**config.mk**
```make
export PLATFORM = ihp-sg13g2
export DESIGN_NAME = wb_regfile
export DESIGN_NICKNAME = d
export VERILOG_FILES = /design/src/rtl/cpu_types.sv /design/src/rtl/load_extend.sv /design/src/rtl/wb_regfile.sv
export SDC_FILE = /design/constraint.sdc
export NUM_CORES = 2
export LEC_CHECK = 0
export BUFFER_PORTS_ARGS = -buffer_cell sg13g2_buf_2
export CAP_MARGIN = 20
export CORE_UTILIZATION = 35
export CTS_BUF_LIST = sg13g2_buf_16
export CTS_CLUSTER_DIAMETER = 60
export DETAILED_ROUTE_END_ITERATION = 6
export HOLD_SLACK_MARGIN = 0.05
export PLACE_DENSITY_LB_ADDON = 0.12
export RECOVER_POWER = 50
export SLEW_MARGIN = 20
export SYNTH_ARGS = -nofsm -noshare
export SYNTH_HDL_FRONTEND = slang
export SYNTH_HIERARCHICAL = 1
export SYNTH_SLANG_ARGS = --single-unit
```
**constraint.sdc**
```tcl
create_clock -name clk -period 1.69 [get_ports clk]
set_input_delay 0.2535 -clock clk [delete_from_list [all_inputs] [get_ports clk]]
set_output_delay 0.2535 -clock clk [all_outputs]
set_load 0.01 [all_outputs]
```
**src/rtl/cpu_types.sv**
```systemverilog
// Shared CPU types: write-back select, load funct3 codes and the
// control bundle carried into the write-back stage.
package cpu_types;

    typedef enum logic [1:0] {
        WB_ALU = 2'd0,
        WB_MEM = 2'd1,
        WB_PC4 = 2'd2
    } wb_sel_t;

    localparam logic [2:0] F3_LB  = 3'b000;
    localparam logic [2:0] F3_LH  = 3'b001;
    localparam logic [2:0] F3_LW  = 3'b010;
    localparam logic [2:0] F3_LBU = 3'b100;
    localparam logic [2:0] F3_LHU = 3'b101;

    typedef struct packed {
        logic    reg_write;
        wb_sel_t wb_sel;
    } ctrl_t;

endpackage

```
**src/rtl/load_extend.sv**
```systemverilog
// Load lane selection, sign/zero extension and misalignment flag.
// Purely combinational; off is the low two bits of the load address.
module load_extend
    import cpu_types::*;
(
    input  wb_sel_t     wb_sel,
    input  logic [2:0]  funct3,
    input  logic [1:0]  off,
    input  logic [31:0] rdata,
    output logic [31:0] ext,
    output logic        misaligned
);

    logic [7:0]  byte_v;
    logic [15:0] half_v;

    // Pick the addressed lane and extend it according to funct3.
    always_comb begin
        byte_v = rdata[{off, 3'b000} +: 8];
        half_v = rdata[{off[1], 4'b0000} +: 16];
        unique case (funct3)
            F3_LB:   ext = {{24{byte_v[7]}}, byte_v};
            F3_LBU:  ext = {24'h0, byte_v};
            F3_LH:   ext = {{16{half_v[15]}}, half_v};
            F3_LHU:  ext = {16'h0, half_v};
            default: ext = rdata;
        endcase
    end

    // Halfword loads need even addresses, word loads word-aligned ones.
    always_comb begin
        misaligned = 1'b0;
        if (wb_sel == WB_MEM) begin
            if ((funct3 == F3_LH || funct3 == F3_LHU) && off[0])
                misaligned = 1'b1;
            if (funct3 == F3_LW && off != 2'b00)
                misaligned = 1'b1;
        end
    end

endmodule

```
**src/rtl/wb_regfile.sv**
```systemverilog
// Write-back stage and integer register file (x1..x31) with optional
// same-cycle write-to-read bypass and a retired-instruction counter.
module wb_regfile
    import cpu_types::*;
#(
    parameter int INSTRET_W = 64,
    parameter bit BYPASS    = 1'b1
) (
    input  logic                 clk,
    input  logic                 reset,
    input  logic                 wb_valid,
    input  ctrl_t                wb_ctrl,
    input  logic [31:0]          wb_alu_out,
    input  logic [31:0]          wb_rdata,
    input  logic [4:0]           wb_rd,
    input  logic [31:0]          wb_pc_plus4,
    input  logic [2:0]           wb_funct3,
    input  logic [4:0]           id_rs1,
    input  logic [4:0]           id_rs2,
    output logic [31:0]          id_rs1_data,
    output logic [31:0]          id_rs2_data,
    output logic [31:0]          wb_result,
    output logic                 wb_misaligned,
    output logic [INSTRET_W-1:0] instret
);

    logic [31:0]          load_ext;
    logic                 load_mis;
    logic                 we;
    logic [31:0]          regs_q [31:1];
    logic [31:0]          regs_d [31:1];
    logic [INSTRET_W-1:0] instret_q;
    logic [INSTRET_W-1:0] instret_d;
    logic [31:0]          rs1_raw;
    logic [31:0]          rs2_raw;

    load_extend u_load_extend (
        .wb_sel     (wb_ctrl.wb_sel),
        .funct3     (wb_funct3),
        .off        (wb_alu_out[1:0]),
        .rdata      (wb_rdata),
        .ext        (load_ext),
        .misaligned (load_mis)
    );

    assign wb_misaligned = load_mis;

    // Select the value being written back; unknown selects fall to ALU.
    always_comb begin
        unique case (wb_ctrl.wb_sel)
            WB_MEM:  wb_result = load_ext;
            WB_PC4:  wb_result = wb_pc_plus4;
            default: wb_result = wb_alu_out;
        endcase
    end

    // A misaligned load retires but must not corrupt its destination.
    assign we = wb_valid & wb_ctrl.reg_write
              & (wb_rd != 5'd0) & ~load_mis;

    // Next register and counter state.
    always_comb begin
        for (int i = 1; i < 32; i++)
            regs_d[i] = (we && wb_rd == 5'(i)) ? wb_result : regs_q[i];
        instret_d = wb_valid ? instret_q + 1'b1 : instret_q;
    end

    // State registers, cleared asynchronously while reset is low.
    always_ff @(posedge clk or negedge reset) begin
        if (!reset) begin
            regs_q    <= '{default: '0};
            instret_q <= '0;
        end else begin
            regs_q    <= regs_d;
            instret_q <= instret_d;
        end
    end

    // Zero-latency read muxes; index 0 never matches, so x0 reads 0.
    always_comb begin
        rs1_raw = '0;
        rs2_raw = '0;
        for (int i = 1; i < 32; i++) begin
            if (id_rs1 == 5'(i)) rs1_raw = regs_q[i];
            if (id_rs2 == 5'(i)) rs2_raw = regs_q[i];
        end
    end

    // Forward the in-flight write to a matching read port.
    always_comb begin
        id_rs1_data = rs1_raw;
        id_rs2_data = rs2_raw;
        if (BYPASS && we && id_rs1 == wb_rd) id_rs1_data = wb_result;
        if (BYPASS && we && id_rs2 == wb_rd) id_rs2_data = wb_result;
    end

    assign instret = instret_q;

endmodule

```
==> results.json <==
{
  "wl_per_cell_um": 59.7,
  "power_density_mw_per_mm2": 551,
  "r2r_setup_slack_ps": 10,
  "core_mm2": 0.293,
  "min_period_ps": 2170,
  "track_usage_pct": 18.8,
  "end_kind": "output pin",
  "drc": 0,
  "synthFlopType": "dfrbpq_1",
  "synthTopCellsByArea": "dfrbpq_1, o21ai_1, nand2_1",
  "cts_buffer_depth": 4,
  "rsz0062_at_grt": "true",
  "crit_path_max_incr_delay_ps": 250,
  "grt_overflow_total": 0,
  "grt_pass1_wl_mm": 650,
  "max-slew-margin-rel_pct": 73.5,
  "drv_slew": 0,
  "drv_fanout": 2,
  "rr_startpoint": "instret[1]",
  "clock_skew_ps": 14.6,
  "power_leakage_nw": 10600,
  "synth_seq_area_share_pct": 50.3,
  "h-tree-depth": 5,
  "dpl.hpwl_mm": 412,
  "n_fill_cell": 16900,
  "status": "complete, but fails checks",
  "maxCapViolCount": 0,
  "cts_tree": "done",
  "via_per_inst": 7.81,
  "root_buffer": "buf_16",
  "synth_top_area_share_pct": 50.3,
  "areaGrowthSynthToFinish_pct": 39.4,
  "cp-startpoint": "id_rs1[2]",
  "syn_nets": 6570,
  "rows": 143,
  "cp_num_buf_inv": 7,
  "tightest_slew_ps": 664,
  "hold_path_class": "register to register",
  "drtIter0Drc": 8383,
  "path_class": "primary input to output pin",
  "r2r_cells": 9,
  "path_depth": 13,
  "ioPinCount": 281,
  "p_total_mw": 79.0,
  "crit_chain": "buf_4 > buf_8 > buf_16 > buf_2 > nor2_1 > buf_1 > nand3_1 > a21oi_1 > nand2b_1 > a21oi_1 > a22oi_1 > buf_2 > buf_8",
  "finalCritPeriodShare_pct": 129,
  "placed_cells": 8059,
  "num-nets-final": 8521,
  "layout_setup_ws_ps": -485,
  "gp_congestion": 0.663,
  "die_w_um": 577,
  "cts_buffers": 208,
  "final_area_mm2": 0.143,
  "metal2_length_mm": 197,
  "max_freq_mhz": 460,
  "synth_area_mm2": 0.103,
  "wl_metal3_mm": 231,
  "cts_sinks": 1056,
  "num_tap_cells": 0,
  "metal4_length_mm": 64.0,
  "die_h_um": 577,
  "ys_warn_count": 4,
  "cp-start-kind": "primary input",
  "dpl_cell_area_mm2": 0.127,
  "yosys-top-cells-count": "nand2_1, o21ai_1, dfrbpq_1",
  "finalSetupViolCount": 499,
  "antenna_found_initial": 11,
  "initial_core_util_pct": 35.1,
  "vias": 66100,
  "violations": "max-fanout violations, negative setup slack",
  "peakVddDrop_uv": 52200,
  "finalWirelength_mm": 506,
  "worst-endpoint-required_ps": 1440,
  "layout-drive-gt1-share_pct": 24.3,
  "first_pass_iters": 5,
  "final_cells": 8474,
  "clock_latency_ps": 450,
  "synth_area_leader_cell": "dfrbpq_1",
  "critPathArrivalTime_ps": 1920,
  "dieArea_mm2": 0.333,
  "postSynthCellCount": 6450,
  "r2r_end": "instret[55]",
  "cp-endpoint": "id_rs1_data[11]",
  "portBuffers": 280,
  "min_from": "instret[63]",
  "synth_cell_type_count": 35,
  "grt_pass1_vias": 61100,
  "drtAntennaViolNets": 0,
  "setup_tns_ps": -87560,
  "cp_slowest_cell": "a22oi_1",
  "finalHoldViolations": 0,
  "grt_start_max_net_pins": 17,
  "ys_ff_latch": 1056,
  "critPathTopFamily": "buffers and inverters",
  "crit_path_max_fanout": 8,
  "clkSlewWorstSetupHoldPaths_ps": 20,
  "yosys.cell_count.top_type": "nand2_1",
  "synth_area_per_cell_um2": 16.0
}
## layer usage
layer	track usage, %	up-vias	share of wire [%]
Metal2	38.6	32000	39
Metal1	-	27800	-
Metal4	4.17	777	13
Metal3	31.8	5605	46
Metal5	1.26	-	2.6
## flip-flops by register name, indices dropped and copies added, names as in the netlist
name	count
regs_q	992
instret	64
## report_power, final
part           internal (mW)  switching (mW)
clock network           19.6            9.40
logic                   3.78            4.97
registers               38.5            2.76
## cells by family (layout without fill, tap and decap cells)
logic type | after synthesis | in the layout | share of synthesized area [%]
AND/OR/NAND/NOR | 2243 | 2243 | 18.0
AO/OA/AOI/OAI | 2011 | 2011 | 19.3
flip-flops | 1056 | 1056 | 50.3
buffers and inverters | 841 | 2862 | 7.33
multiplexers | 225 | 225 | 4.10
XOR/XNOR | 74 | 74 | 1.04
other | 0 | 3 | 0
## layout by cell type (no fill, tap or decap), drive strengths merged
cell type	n
buf	2730
nand2	1298
o21ai	1114
dfrbpq	1056
a22oi	804
mux2	218
nand3	205
nor2	153
nand4	138
inv	130
nand2b	111
nor3	87
a21oi	63
xnor2	54
nor4	52
and2	41
nor2b	35
and4	33
nand3b	31
or2	27
a221oi	23
and3	23
xor2	20
or3	8
mux4	7
a21o	7
antennanp	3
dlygate4sd3	2
or4	1
## what timing repair did
item                       in CTS  in global routing
gates resized for setup       431                266
setup buffers                 101                 66
hold buffers                    2                  0
hold endpoints to repair        4                  0
pin swaps                     132                136
setup endpoints to repair     114                189
## how the worst min path moves through the flow
| stage | endpoint | slack [ps] | cells past startpoint |
|---|---|---|---|
| floorplan | regs_q[421] | 260 | 2 |
| detailed placement | instret[63] | 270 | 1 |
| finish | instret[63] | 270 | 1 |
| CTS | instret[3] | 180 | 5 |
| global route | regs_q[793] | 210 | 7 |
| global placement | instret[63] | 270 | 1 |
## area by class of cell
cell class	count	area (um^2)	share of cell area, %
Sequential cell	1056	51800	36.1
Multi-Input combinational cell	4553	44700	31.2
Timing Repair Buffer	2507	35700	24.9
Clock buffer	225	10200	7.11
Inverter	75	653	0.455
Clock inverter	55	446	0.311
Antenna cell	3	16.3	0.0114
## per-stage QoR
stage	setup slack (ps)	hold WS [ps]	util [%]
after floorplan	-21.0	263	-
after global placement	-920	265	43.3
after detailed placement	-900	272	43.3
after CTS	-531	178	48.4
after global routing	-635	207	49.0
final	-485	270	49.0
No activity file was read; power rests on OpenSTA's default activity.
